==> config.mk <==
export PLATFORM = ihp-sg13g2
export DESIGN_NAME = c1_bus_arbiter
export DESIGN_NICKNAME = d
export VERILOG_FILES = /design/src/rtl/c1_bus_arbiter.sv
export SDC_FILE = /design/constraint.sdc
export NUM_CORES = 1
export LEC_CHECK = 0
export BUFFER_PORTS_ARGS = -buffer_cell sg13g2_buf_2
export CAP_MARGIN = 20
export CORE_MARGIN = 22
export CORE_UTILIZATION = 50
export DETAILED_ROUTE_END_ITERATION = 12
export GPL_TIMING_DRIVEN = 0
export PLACE_DENSITY_LB_ADDON = 0.08
export RECOVER_POWER = 25
export SLEW_MARGIN = 10
export SYNTH_ARGS = -nofsm -noshare
export SYNTH_HDL_FRONTEND = slang
export SYNTH_SLANG_ARGS = --single-unit
==> constraint.sdc <==
create_clock -name clk -period 2.4 [get_ports clk]
set_clock_uncertainty 0.05 [all_clocks]
set_input_delay 0.48 -clock clk [delete_from_list [all_inputs] [get_ports clk]]
set_output_delay 0.48 -clock clk [all_outputs]
set_load 0.01 [all_outputs]
==> src/rtl/c1_bus_arbiter.sv <==
// c1_bus_arbiter: round-robin arbiter and C1 bus sequencer for two requesters.
// It latches a whole transaction from one requester at a time, drives the
// two-tick address phase, releases the bus and collects the C1 response.
module c1_bus_arbiter #(
   parameter int ADDR1_W = 15,
   parameter int DATA1_W = 16,
   parameter int CTR1_W  = 3,
   parameter int TIMEOUT = 256
) (
   input  logic                       clk,
   input  logic                       rst_n,
   input  logic [1:0]                 req_valid,
   input  logic [2*CTR1_W-1:0]        req_cmd,
   input  logic [2*(ADDR1_W+4)-1:0]   req_addr,
   input  logic [4*DATA1_W-1:0]       req_wdata,
   output logic [1:0]                 req_ready,
   output logic [1:0]                 rsp_valid,
   output logic [2*DATA1_W-1:0]       rsp_rdata,
   output logic                       rsp_err,
   output logic [ADDR1_W-1:0]         a1_out,
   output logic [CTR1_W-1:0]          c1_out,
   output logic                       c1_oe,
   input  logic [CTR1_W-1:0]          c1_in,
   output logic [DATA1_W-1:0]         d1_out,
   output logic                       d1_oe,
   input  logic [DATA1_W-1:0]         d1_in
);

   localparam int AW    = ADDR1_W + 4;
   localparam int WW    = 2 * DATA1_W;
   localparam int CNT_W = (TIMEOUT < 2) ? 1 : $clog2(TIMEOUT + 1);

   localparam logic [CTR1_W-1:0] C1_NOP      = CTR1_W'(0);
   localparam logic [CTR1_W-1:0] C1_READ8    = CTR1_W'(1);
   localparam logic [CTR1_W-1:0] C1_READ16   = CTR1_W'(2);
   localparam logic [CTR1_W-1:0] C1_READ32   = CTR1_W'(3);
   localparam logic [CTR1_W-1:0] C1_INVAL    = CTR1_W'(4);
   localparam logic [CTR1_W-1:0] C1_WRITE8   = CTR1_W'(5);
   localparam logic [CTR1_W-1:0] C1_WRITE32  = CTR1_W'(7);
   localparam logic [CTR1_W-1:0] C1_RESPONSE = CTR1_W'(7);

   typedef enum logic [2:0] {
      S_IDLE, S_ADDR1, S_ADDR2, S_WAIT, S_RD2, S_DONE
   } state_t;

   state_t             state_q, state_d;
   logic               bus_en_q;
   logic               last_q;
   logic               id_q;
   logic [CNT_W-1:0]   cnt_q;
   logic               err_q;
   logic [ADDR1_W-1:0] a1_q;
   logic [CTR1_W-1:0]  cmd_q;
   logic [3:0]         off_q;
   logic [WW-1:0]      wdata_q;
   logic [WW-1:0]      rdata_q;

   logic               win;
   logic [CTR1_W-1:0]  sel_cmd;
   logic [AW-1:0]      sel_addr;
   logic [WW-1:0]      sel_wdata;
   logic               rsp_hit;
   logic               tmo_hit;
   logic               is_wr;
   logic [DATA1_W-1:0] wr_lo;

   // Winner selection: alternate when both ask, otherwise take whoever asks.
   always_comb begin
      win       = (req_valid == 2'b11) ? ~last_q : req_valid[1];
      sel_cmd   = win ? req_cmd[2*CTR1_W-1:CTR1_W] : req_cmd[CTR1_W-1:0];
      sel_addr  = win ? req_addr[2*AW-1:AW]        : req_addr[AW-1:0];
      sel_wdata = win ? req_wdata[2*WW-1:WW]       : req_wdata[WW-1:0];
      rsp_hit   = (c1_in == C1_RESPONSE);
      tmo_hit   = (TIMEOUT != 0) && (cnt_q == CNT_W'(TIMEOUT - 1));
      is_wr     = (cmd_q >= C1_WRITE8);
      wr_lo     = (cmd_q == C1_WRITE8) ? {{(DATA1_W-8){1'b0}}, wdata_q[7:0]}
                                       : wdata_q[DATA1_W-1:0];
   end

   // State register; reset abandons any transaction in flight.
   always_ff @(posedge clk) begin
      if (!rst_n) state_q <= S_IDLE;
      else        state_q <= state_d;
   end

   // Next-state logic; a response beats a timeout on the same edge.
   always_comb begin
      state_d = state_q;
      case (state_q)
         S_IDLE:  if (|req_valid) state_d = S_ADDR1;
         S_ADDR1: state_d = (cmd_q == C1_INVAL) ? S_WAIT : S_ADDR2;
         S_ADDR2: state_d = S_WAIT;
         S_WAIT: begin
            if (rsp_hit)      state_d = (cmd_q == C1_READ32) ? S_RD2 : S_DONE;
            else if (tmo_hit) state_d = S_DONE;
         end
         S_RD2:   state_d = S_DONE;
         S_DONE:  state_d = S_IDLE;
         default: state_d = S_IDLE;
      endcase
   end

   // Control registers: grant history, owner id, timeout counter, error flag, address bus.
   always_ff @(posedge clk) begin
      if (!rst_n) begin
         bus_en_q <= 1'b0;
         last_q   <= 1'b1;
         id_q     <= 1'b0;
         cnt_q    <= '0;
         err_q    <= 1'b0;
         a1_q     <= '0;
      end else begin
         bus_en_q <= 1'b1;
         cnt_q    <= '0;
         case (state_q)
            S_IDLE: begin
               if (|req_valid) begin
                  id_q   <= win;
                  last_q <= win;
                  err_q  <= 1'b0;
                  a1_q   <= sel_addr[AW-1:4];
               end
            end
            S_ADDR1: begin
               if (cmd_q != C1_INVAL) a1_q <= {{(ADDR1_W-4){1'b0}}, off_q};
            end
            S_WAIT: begin
               cnt_q <= cnt_q + CNT_W'(1);
               if (!rsp_hit && tmo_hit) err_q <= 1'b1;
            end
            default: ;
         endcase
      end
   end

   // Transaction payload and read-data assembly; no reset needed on data.
   always_ff @(posedge clk) begin
      if (state_q == S_IDLE && (|req_valid)) begin
         cmd_q   <= sel_cmd;
         off_q   <= sel_addr[3:0];
         wdata_q <= sel_wdata;
      end
      if (state_q == S_WAIT) begin
         if (rsp_hit) begin
            case (cmd_q)
               C1_READ8:  rdata_q <= {{(WW-8){1'b0}}, d1_in[7:0]};
               C1_READ16: rdata_q <= {{DATA1_W{1'b0}}, d1_in};
               C1_READ32: rdata_q <= {{DATA1_W{1'b0}}, d1_in};
               default:   rdata_q <= '0;
            endcase
         end else if (tmo_hit) begin
            rdata_q <= '0;
         end
      end
      if (state_q == S_RD2) rdata_q[WW-1:DATA1_W] <= d1_in;
   end

   // Bus and handshake outputs decoded from the current state.
   always_comb begin
      req_ready = 2'b00;
      rsp_valid = 2'b00;
      rsp_err   = 1'b0;
      c1_out    = C1_NOP;
      c1_oe     = 1'b0;
      d1_out    = '0;
      d1_oe     = 1'b0;
      case (state_q)
         S_IDLE: c1_oe = bus_en_q;
         S_ADDR1: begin
            req_ready = id_q ? 2'b10 : 2'b01;
            c1_oe     = 1'b1;
            c1_out    = cmd_q;
            d1_oe     = is_wr;
            if (is_wr) d1_out = wr_lo;
         end
         S_ADDR2: begin
            c1_oe  = 1'b1;
            c1_out = cmd_q;
            d1_oe  = is_wr;
            if (is_wr) d1_out = (cmd_q == C1_WRITE32) ? wdata_q[WW-1:DATA1_W] : wr_lo;
         end
         S_DONE: begin
            rsp_valid = id_q ? 2'b10 : 2'b01;
            rsp_err   = err_q;
         end
         default: ;
      endcase
   end

   assign a1_out    = a1_q;
   assign rsp_rdata = rdata_q;

endmodule

Yosys cells after proc, flatten, opt, wreduce, memory -nomap -nowiden
Index checks and enable logic that the tools add are counted.
{"block": "word_totals", "ff_bits": 102, "out_inout_bits": 73}
{"block": "op_classes", "add_sub_neg": 1, "magnitude_cmp": 1, "n_eq_ne": 19, "muxes": 34, "bitwise": 1, "n_reduce_logical": 19}
{"cell": "$mux W32", "count": 4}
{"cell": "$mux W16", "count": 5}
{"cell": "$pmux W16 S2", "count": 2}
{"cell": "$mux W15", "count": 2}
{"cell": "$pmux W15 S2", "count": 1}
{"cell": "$mux W19", "count": 1}
{"cell": "$eq A3 B3 Y1 const B", "count": 6}
{"cell": "$mux W3", "count": 5}
{"cell": "$pmux W3 S5", "count": 1}
{"cell": "$eq A3 B2 Y1 const B", "count": 4}
{"cell": "$reduce_and A2 Y1", "count": 5}
{"cell": "$add A9 B1 Y9 const B", "count": 1}
{"cell": "$eq A9 B8 Y1 const B", "count": 1}
{"cell": "$mux W1", "count": 8}
{"cell": "$reduce_bool A2 Y1", "count": 4}
{"cell": "$eq A3 B1 Y1 const B", "count": 2}
{"cell": "$mux W2", "count": 3}
{"cell": "$ne A2 B2 Y1 const B", "count": 3}
{"cell": "$ne A3 B3 Y1 const B", "count": 2}
{"cell": "$reduce_and A3 Y1", "count": 2}
{"cell": "$reduce_or A2 Y1", "count": 3}
{"cell": "$pmux W1 S2", "count": 2}
{"cell": "$ge A3 B3 Y1 const B", "count": 1}
{"cell": "$logic_not A3 Y1", "count": 1}
{"cell": "other kinds (5)", "count": 6}

Logic depth before layout (Yosys ltp)
Gate-level depths: netlist of run 1.
{"block": "logic_depth", "depth_word": 6, "ltp_mapped": 9}

Worst setup path before layout of run 1
Ideal clock, no wire load.
{"block": "synth_path", "kind": "flip-flop to output port", "start": "register state_q[2]", "end": "output port d1_out[0]", "arrival_time_ns": 0.888, "required_ns": 1.870, "setup_slack_ns": 0.982, "stages_incl_launch_ff": 7, "path_buffers": 3, "path_cell_list": "dfrbpq_1 buf_4 buf_4 nor4_2 buf_8 a22oi_1 inv_1"}
{"block": "synth_between", "elab_chain_cells": 2, "word_cells_on_any_way": 3, "cone_classes": "eq/ne: 2; mux: 1"}
{"item": "start: declaration", "line": "46", "text": "state_t state_q, state_d;"}
{"item": "start signal: assignment", "line": "83", "text": "else state_q <= state_d;"}
{"item": "$eq A3 B2 Y1 / $eq A3 B1 Y1 (equally long branches)", "line": "167", "text": "case (state_q)"}
{"item": "$pmux W16 S2 *", "line": "167"}
{"item": "end: declaration", "line": "24", "text": "output logic [DATA1_W-1:0] d1_out,"}
Mark *: on every way between the ends. The rest lies on a longest branch, timed or not.

Final worst setup path of run 1
{"block": "layout_path", "start": "register cmd_q[2]", "end": "output port d1_out[0]"}
{"block": "layout_between", "elab_chain_cells": 4, "word_cells_on_any_way": 6, "cone_classes": "order compare: 1; eq/ne: 1; mux: 4"}
{"item": "start: declaration", "line": "53", "text": "logic [CTR1_W-1:0] cmd_q;"}
{"item": "start signal: assignment", "line": "139", "text": "cmd_q <= sel_cmd;"}
{"item": "parallel branches: the longest is 3 deep, another holds $ge A3 B3 Y1"}
{"item": "$pmux W16 S2 *", "line": "167"}
Every way passes the cells marked *.

==> results.json, run 1 <==
{
  "cts_resized": 0,
  "worst_pin_slew_ns": 0.448,
  "ys_seq_area_frac": 0.511,
  "fin_crit_sh": 0.933,
  "end_kind": "output pin",
  "regToRegSetupSlack_ns": 0.61,
  "areaGrowthSynthToFinish_pct": 36.0,
  "finalCriticalPeriod_ns": 2.24,
  "placed_cells": 859,
  "setup_violations": 0,
  "fin_tns_setup_ns": 0,
  "ant_nets": 0,
  "setup_slack_ns": 0.160,
  "critPathKind": "flip-flop to output pin",
  "cts_made_buffers": 17,
  "hp-class": "input pin to flip-flop",
  "grt_pass1_vias": 4989,
  "n_tap_cell": 0,
  "pwr_density_cell_nw_per_um2": 427,
  "cts_tree": "done",
  "cts_root_buf": "buf_8",
  "pre_cts_slack_ns": 0.279,
  "chipWidth_um": 184,
  "antenna_cells": 0,
  "antenna_found_initial": 0,
  "drt_wl_total_um": 23400,
  "relSlewSlack": 0.821,
  "p_int_mw": 4.48,
  "comb_power_share": 0.200,
  "dieHeight_um": 184,
  "crit_fanout": 8,
  "rows": 36,
  "p_seq_frac": 0.534,
  "hold_viol_final": 0,
  "syn-cell-area_um2": 9790,
  "initial_core_util": 0.515,
  "cts_hold_buf": 0,
  "drv_fanout": 1,
  "crit_path_start_kind": "flip-flop",
  "fin_nets": 1011,
  "clock_latency_ns": 0.29,
  "drt_first_pass_iters": 4,
  "grt_pass1_wl_um": 35100,
  "viasPerCell": 5.24,
  "track_usage": 0.0928,
  "synth_top_area_frac": 0.511,
  "p_sw_frac": 0.211,
  "wire_per_inst_um": 26.4,
  "drt-initial-drc-count": 191,
  "clock_tree.buffer_depth": 2,
  "core_um2": 19000,
  "p_clk_frac": 0.266,
  "yosysTopAreaCell": "dfrbpq_1",
  "synth-seq-cells": 102,
  "drive_gt1_frac": 0.244,
  "violations": "fanout limit",
  "synthCells": 528,
  "port_buffers": 203,
  "p_switching_mw": 1.20,
  "vias": 4650,
  "die_area_um2": 33800,
  "cts_sinks": 102,
  "grt_overflow": 0,
  "synth_area_leaders": "dfrbpq_1 (51%), mux2_1 (17%), o21ai_1 (5.4%)",
  "drc": 0,
  "htreeDepth": 4,
  "p_leak_nw": 443,
  "synth_cell_type_count": 33,
  "crit_arrival_ns": 1.71,
  "place.gp.congestion": 0.584,
  "io_pins": 204,
  "fmax_mhz": 446,
  "crit_required_ns": 1.87,
  "vdd_ir_drop_max_v": 0.00701,
  "postSynthAreaPerCell_um2": 18.5,
  "outcome": "finished with violations",
  "rsz0062_at_grt": "no",
  "dp_hpwl_um": 19500,
  "drv_slew": 0,
  "grt_max_degree": 17,
  "instances_no_fill": 888,
  "path_clk_slew_ns": 0.03,
  "yosys_warnings": 1,
  "maxCapViolations": 0
}
## critical path, cell delays in order, from the launching register on
cell	delay, ns
dfrbpq_1	0.19
buf_8	0.07
buf_1	0.18
nand3_1	0.16
nor4_2	0.21
buf_8	0.14
buf_1	0.19
a22oi_1	0.14
inv_1	0.05
buf_2	0.09
## area by class of cell
| class | count | area, µm² |
|---|---|---|
| Clock inverter | 10 | 54.4 |
| Buffer | 39 | 566 |
| Tie cell | 102 | 740 |
| Inverter | 39 | 212 |
| Fill cell | 930 | 5700 |
| Clock buffer | 17 | 749 |
| Sequential cell | 102 | 5000 |
| Multi-Input combinational cell | 347 | 4000 |
| Timing Repair Buffer | 232 | 1990 |
## cell usage after synthesis
| cell type | number |
|---|---|
| a21oi_1 | 6 |
| a22oi_1 | 17 |
| and2_1 | 14 |
| and3_1 | 1 |
| and4_1 | 3 |
| buf_1 | 10 |
| buf_16 | 3 |
| buf_2 | 12 |
| buf_4 | 9 |
| buf_8 | 5 |
| dfrbpq_1 | 102 |
| inv_1 | 39 |
| mux2_1 | 92 |
| nand2_1 | 69 |
| nand2_2 | 1 |
| nand2b_1 | 7 |
| nand2b_2 | 1 |
| nand3_1 | 16 |
| nand3b_1 | 1 |
| nand4_1 | 6 |
| nor2_1 | 22 |
| nor2_2 | 2 |
| nor2b_1 | 2 |
| nor3_1 | 9 |
| nor3_2 | 1 |
| nor4_1 | 2 |
| nor4_2 | 4 |
| o21ai_1 | 58 |
| or2_1 | 4 |
| or3_1 | 1 |
| tiehi | 1 |
| xnor2_1 | 3 |
| xor2_1 | 5 |
## through the flow
step                hold WS [ns]  instance area, µm²  power (mW)   util
CTS                        0.207               13400        5.74  0.703
global placement           0.232               12400        4.15  0.650
detailed placement         0.236               12600        4.22  0.661
finish                     0.228               13300        5.68  0.700
floorplan                  0.219               10500        3.73      -
global route               0.201               13300        5.91  0.700
## registers in the layout (all words and copies together) (netlist names)
register   count
a1_out        15
bus_en_q       1
cmd_q          3
cnt_q          9
err_q          1
id_q           1
last_q         1
off_q          4
rsp_rdata     32
state_q        3
wdata_q       32
## power groups by stage
stage	logic [mW]	clock network, mW	registers, mW
finish	1.14	1.51	3.03
global route	1.25	1.59	3.07
CTS	1.17	1.53	3.04
detailed placement	1.16	0	3.06
global placement	1.10	0	3.04
floorplan	0.687	0	3.04
## worst paths after layout
kind                       from       endpoint  cells past startpoint
setup reg to reg     state_q[1]     wdata_q[0]                      8
setup / recovery       cmd_q[2]      d1_out[0]                      9
hold / removal            rst_n       bus_en_q                      1
hold reg to reg   rsp_rdata[31]  rsp_rdata[31]                      2
## per-layer routing
metal   share of wire  wire (µm)  track usage
Metal2           0.54      12700        0.236
Metal3           0.44      10300        0.146
Metal4          0.019        436            0
Metal5              0          0            0
## what timing repair did
action | CTS | global route
setup buffers | 1 | 1
endpoints found under the setup margin | 8 | 6
pin swaps | 1 | 2
hold endpoints to repair | 0 | 0
## cell usage in the layout, fill, tap and decap left out, drive strengths merged, types with 2 or more instances in the layout
cell type / instances
nor2: 24
dfrbpq: 102
tiehi: 102
buf: 288
nand2b: 8
nand2: 70
and2: 14
a21oi: 6
nand3: 16
nor2b: 2
a22oi: 17
xnor2: 3
o21ai: 58
and4: 3
or2: 4
nor4: 6
mux2: 92
nor3: 10
xor2: 5
inv: 49
nand4: 6
## logic make-up after synthesis
logic type      Yosys count  synth area share
simple gates            166             0.148
mux                      92             0.171
other cells               1          0.000742
compound gates           81            0.0782
buf+inv                  78            0.0796
xor+xnor                  8            0.0119
flops                   102             0.511
Note: power is estimated with default switching activity, not from simulation.
==> run 2: changes to the inputs <==
==> constraint.sdc (replaced) <==
create_clock -name clk -period 2.4 [get_ports clk]
set_clock_uncertainty 0.05 [all_clocks]
set_input_delay 0.24 -clock clk [delete_from_list [all_inputs] [get_ports clk]]
set_output_delay 0.24 -clock clk [all_outputs]
set_load 0.01 [all_outputs]
==> results.json, run 2 (synthesized netlist as in run 1, its figures left out) <==
{
  "outcome": "finished with violations",
  "violations": "fanout limit",
  "worstSetupStartpoint": "state_q[0]",
  "grt_max_degree": 17,
  "core_um2": 19000,
  "finalCriticalPeriod_ns": 2.05,
  "crit_cells": 9,
  "drt_wl_total_um": 23400,
  "wire_per_inst_um": 26.3,
  "hp-class": "input pin to flip-flop",
  "crit_fanout": 8,
  "drt_first_pass_iters": 4,
  "cp_num_buf_inv": 6,
  "ant_nets": 0,
  "crit_chain": "buf_4 -> buf_1 -> buf_2 -> buf_1 -> a21oi_1 -> nor4_2 -> a22oi_1 -> inv_1 -> buf_2",
  "p_leak_nw": 442,
  "multiInputGateArea_um2": 4000,
  "fin_nets": 1013,
  "antenna_cells": 0,
  "dieHeight_um": 184,
  "initial_core_util": 0.515,
  "crit_path_max_incr_delay_ns": 0.36,
  "cts_tree": "done",
  "fin_crit_sh": 0.856,
  "place_area_um2": 12600,
  "crit_path_start_kind": "flip-flop",
  "drv_slew": 0,
  "fmax_mhz": 487,
  "io_pins": 204,
  "r2r_cells": 8,
  "drv_fanout": 1,
  "regToRegSetupSlack_ns": 0.78,
  "final_area_um2": 13300,
  "place.gp.congestion": 0.584,
  "port_buffers": 203,
  "hold_viol_final": 0,
  "cp_top_family": "buffers and inverters",
  "relSlewSlack": 0.820,
  "rsz0062_at_grt": "no",
  "grt_overflow": 0,
  "critPathKind": "flip-flop to output pin",
  "clock_tree.buffer_depth": 2,
  "track_usage": 0.0928,
  "antenna_found_initial": 0,
  "end_kind": "output pin",
  "drive_gt1_frac": 0.244,
  "pwr_density_cell_nw_per_um2": 426,
  "cts_resized": 0,
  "final.fill_count": 930,
  "n_tap_cell": 0,
  "areaGrowthSynthToFinish_pct": 36.2,
  "viasPerCell": 5.22,
  "maxCapViolations": 0,
  "cp_slowest_cell": "nor4_2",
  "vdd_ir_drop_max_v": 0.00682,
  "worst_pin_slew_ns": 0.451,
  "crit_required_ns": 2.11,
  "dp_hpwl_um": 19500,
  "timing.rr.end": "wdata_q[0]",
  "cp-endpoint": "d1_out[0]",
  "grt_pass1_vias": 4993,
  "drt-initial-drc-count": 191,
  "cts_made_buffers": 17,
  "chipWidth_um": 184,
  "crit_arrival_ns": 1.76,
  "fin_tns_setup_ns": 0,
  "final_common_cell": "buf_2",
  "cts_sinks": 102,
  "r2r-start": "state_q[1]",
  "die_area_um2": 33800,
  "most-common-layout-cells": "buf_2 (174), dfrbpq_1 (102), tiehi (102), mux2_1 (92), buf_1 (81)",
  "cts_root_buf": "buf_8",
  "clock_latency_ns": 0.29,
  "path_clk_slew_ns": 0.03,
  "seq_area_um2": 5000,
  "vias": 4648,
  "rows": 36,
  "htreeDepth": 4,
  "drc": 0,
  "grt_pass1_wl_um": 35100,
  "setup_violations": 0
}
-- run 2: worst min path at each step --
stage	from	end	slack (ns)	cells after the start
6_report	d1_in[3]	rsp_rdata[19]	0.06	3
5_1_grt	d1_in[5]	rsp_rdata[5]	0.05	3
4_1_cts	d1_in[9]	rsp_rdata[9]	0.04	3
3_5_place_dp	rsp_rdata[31]	rsp_rdata[31]	0.24	2
3_3_place_gp	rsp_rdata[20]	rsp_rdata[20]	0.23	2
2_1_floorplan	err_q	err_q	0.22	2
-- run 2: where the power goes --
group | switching (mW) | internal [mW] | total [mW]
clock | 0.498 | 1.01 | 1.51
sequential | 0.150 | 2.88 | 3.03
combinational | 0.547 | 0.583 | 1.13
total | 1.19 | 4.48 | 5.67
-- run 2: layer usage --
layer	track usage	vias to the layer above	routed length, µm
Metal1	-	2482	-
Metal3	0.146	77	10300
Metal5	0	-	9
Metal2	0.236	2085	12600
Metal4	0	4	443
-- run 2: worst reg2reg max path, delay by kind of cell (launching register included) --
kind	cells	stage delay, ns
buffers and inverters	5	0.67
flip-flops	1	0.20
AND/OR/NAND/NOR	2	0.36
multiplexers	1	0.22
-- run 2: repair_timing --
item / 4_1_cts / 5_1_grt
setup endpoints to repair: 0 / 1
setup buffers: 0 / 3
endpoints found under the hold margin: 1 / 0
hold buffers: 1 / 0
-- run 2: cell type report --
cell class              instances  area share
multi-input cells             347       0.300
flip-flops and latches        102       0.375
clock inverters                10     0.00409
clock buffers                  17      0.0562
plain buffers                  39      0.0425
inverters                      39      0.0159
repair buffers                234       0.150
tie cells                     102      0.0556
-- run 2: through the flow --
stage                     utilization  total power, mW  worst slack (ns)  instances  hold slack, ns
after global placement          0.650             4.15             0.962        832           0.232
final                           0.701             5.67             0.346        890          0.0641
after global routing            0.701             5.90             0.196        890          0.0457
after detailed placement        0.661             4.22             0.519        859           0.236
after CTS                       0.704             5.74             0.173        887          0.0424
after floorplan                     -             3.73              1.22        629           0.219
==> run 3: changes to the inputs <==
Settings changed: CORE_UTILIZATION 50 to 45.
==> results.json, run 3 (synthesized netlist as in run 1, its figures left out) <==
{
  "outcome": "finished with violations",
  "violations": "fanout limit",
  "hp-class": "input pin to flip-flop",
  "end_kind": "output pin",
  "cts_tree": "done",
  "worst_pin_slew_ns": 0.433,
  "metal4_usage": 0,
  "busiest_layer": "Metal2",
  "clock_tree.buffer_depth": 2,
  "crit_arrival_ns": 1.85,
  "finalCriticalPeriod_ns": 2.14,
  "areaGrowthSynthToFinish_pct": 35.9,
  "fin_nets": 1010,
  "cts_setup_buffers": 0,
  "final_common_cell": "buf_2",
  "relSlewSlack": 0.827,
  "most-common-layout-cells": "buf_2 (173), dfrbpq_1 (102), tiehi (102), mux2_1 (92), buf_1 (79)",
  "dieHeight_um": 191,
  "drv_fanout": 1,
  "fin_tns_setup_ns": 0,
  "initial_core_util": 0.462,
  "worstSetupStartpoint": "state_q[1]",
  "antenna_found_initial": 0,
  "antenna_cells": 0,
  "htreeDepth": 4,
  "setup_violations": 0,
  "grt_pass1_vias": 4903,
  "hp-start": "d1_in[5]",
  "cts_root_buf": "buf_8",
  "ant_nets": 0,
  "cp_slowest_cell": "nor4_2",
  "cts_made_buffers": 17,
  "crit_fanout": 8,
  "wire_per_inst_um": 26.2,
  "place.gp.congestion": 0.604,
  "crit_path_start_kind": "flip-flop",
  "path_clk_slew_ns": 0.03,
  "maxCapViolations": 0,
  "fin_crit_sh": 0.892,
  "core_um2": 21200,
  "drt_wl_total_um": 23200,
  "placed_cells": 859,
  "place_area_um2": 12600,
  "drive_gt1_frac": 0.244,
  "dp_hpwl_um": 19500,
  "drc": 0,
  "p_total_mw": 5.67,
  "pwr_density_cell_nw_per_um2": 426,
  "rows": 38,
  "cts_resized": 0,
  "cts_sinks": 102,
  "drv_slew": 0,
  "chipWidth_um": 191,
  "grt_use_metal2": 0.217,
  "grt_max_degree": 17,
  "crit_chain": "buf_4 -> buf_1 -> inv_1 -> nor4_2 -> buf_8 -> buf_1 -> a22oi_1 -> inv_1 -> buf_2",
  "p_leak_nw": 580,
  "drt_first_pass_iters": 4,
  "crit_path_max_incr_delay_ns": 0.38,
  "die_area_um2": 36700,
  "critPathKind": "flip-flop to output pin",
  "r2r-start": "state_q[1]",
  "rsz0062_at_grt": "no",
  "vdd_ir_drop_max_v": 0.00741,
  "track_usage": 0.0851,
  "hold_viol_final": 0,
  "fmax_mhz": 467,
  "port_buffers": 203,
  "vias": 4478,
  "final_area_um2": 13300,
  "grt_pass1_wl_um": 34800,
  "grt_overflow": 0,
  "clock_latency_ns": 0.29,
  "viasPerCell": 5.05,
  "crit_required_ns": 2.11,
  "instances_no_fill": 887,
  "drt-initial-drc-count": 194,
  "grtUsagemetal3": 0.133,
  "io_pins": 204,
  "n_tap_cell": 0
}
run 3: timing repair:
action                                 4_1_cts  5_1_grt
setup endpoints to repair                    0        0
hold buffers                                 1        0
endpoints found under the hold margin        1        0
run 3: final timing paths:
check	to	slack, ns	cells after the start
max reg2reg	wdata_q[24]	0.78	8
max	d1_out[3]	0.26	9
min	rsp_rdata[5]	0.06	3
min reg2reg	rsp_rdata[16]	0.24	2
run 3: layer usage:
layer / part of all wire / wire length [µm]
Metal2: 0.54 / 12500
Metal3: 0.45 / 10400
Metal4: 0.014 / 317
Metal5: 0 / 0
run 3: layout make-up:
type                    count  area (µm²)
plain buffers              39         566
clock buffers              17         749
clock inverters            10        54.4
fillers                  1096        7870
inverters                  39         212
multi-input cells         347        4000
flip-flops and latches    102        5000
tie cells                 102         740
repair buffers            231        1980
run 3: per-stage QoR:
stage                     hold WS [ns]  utilization  worst slack, ns
after detailed placement         0.238        0.593            0.571
after floorplan                  0.219            -             1.22
final                           0.0587        0.628            0.260
after global routing            0.0433        0.628           0.0564
after CTS                       0.0366        0.632            0.232
after global placement           0.231        0.584            0.942
run 3: worst max-delay path: cells and delay by family (launching register included):
kind            cells  cell delay, ns
compound gates      1            0.12
buf+inv             7            0.85
flops               1            0.21
simple gates        1            0.38
run 3: report_power, final:
| part | switching, mW | total (mW) | internal, mW |
|---|---|---|---|
| logic | 0.536 | 1.12 | 0.583 |
| clock network | 0.507 | 1.52 | 1.01 |
| registers | 0.149 | 3.03 | 2.88 |
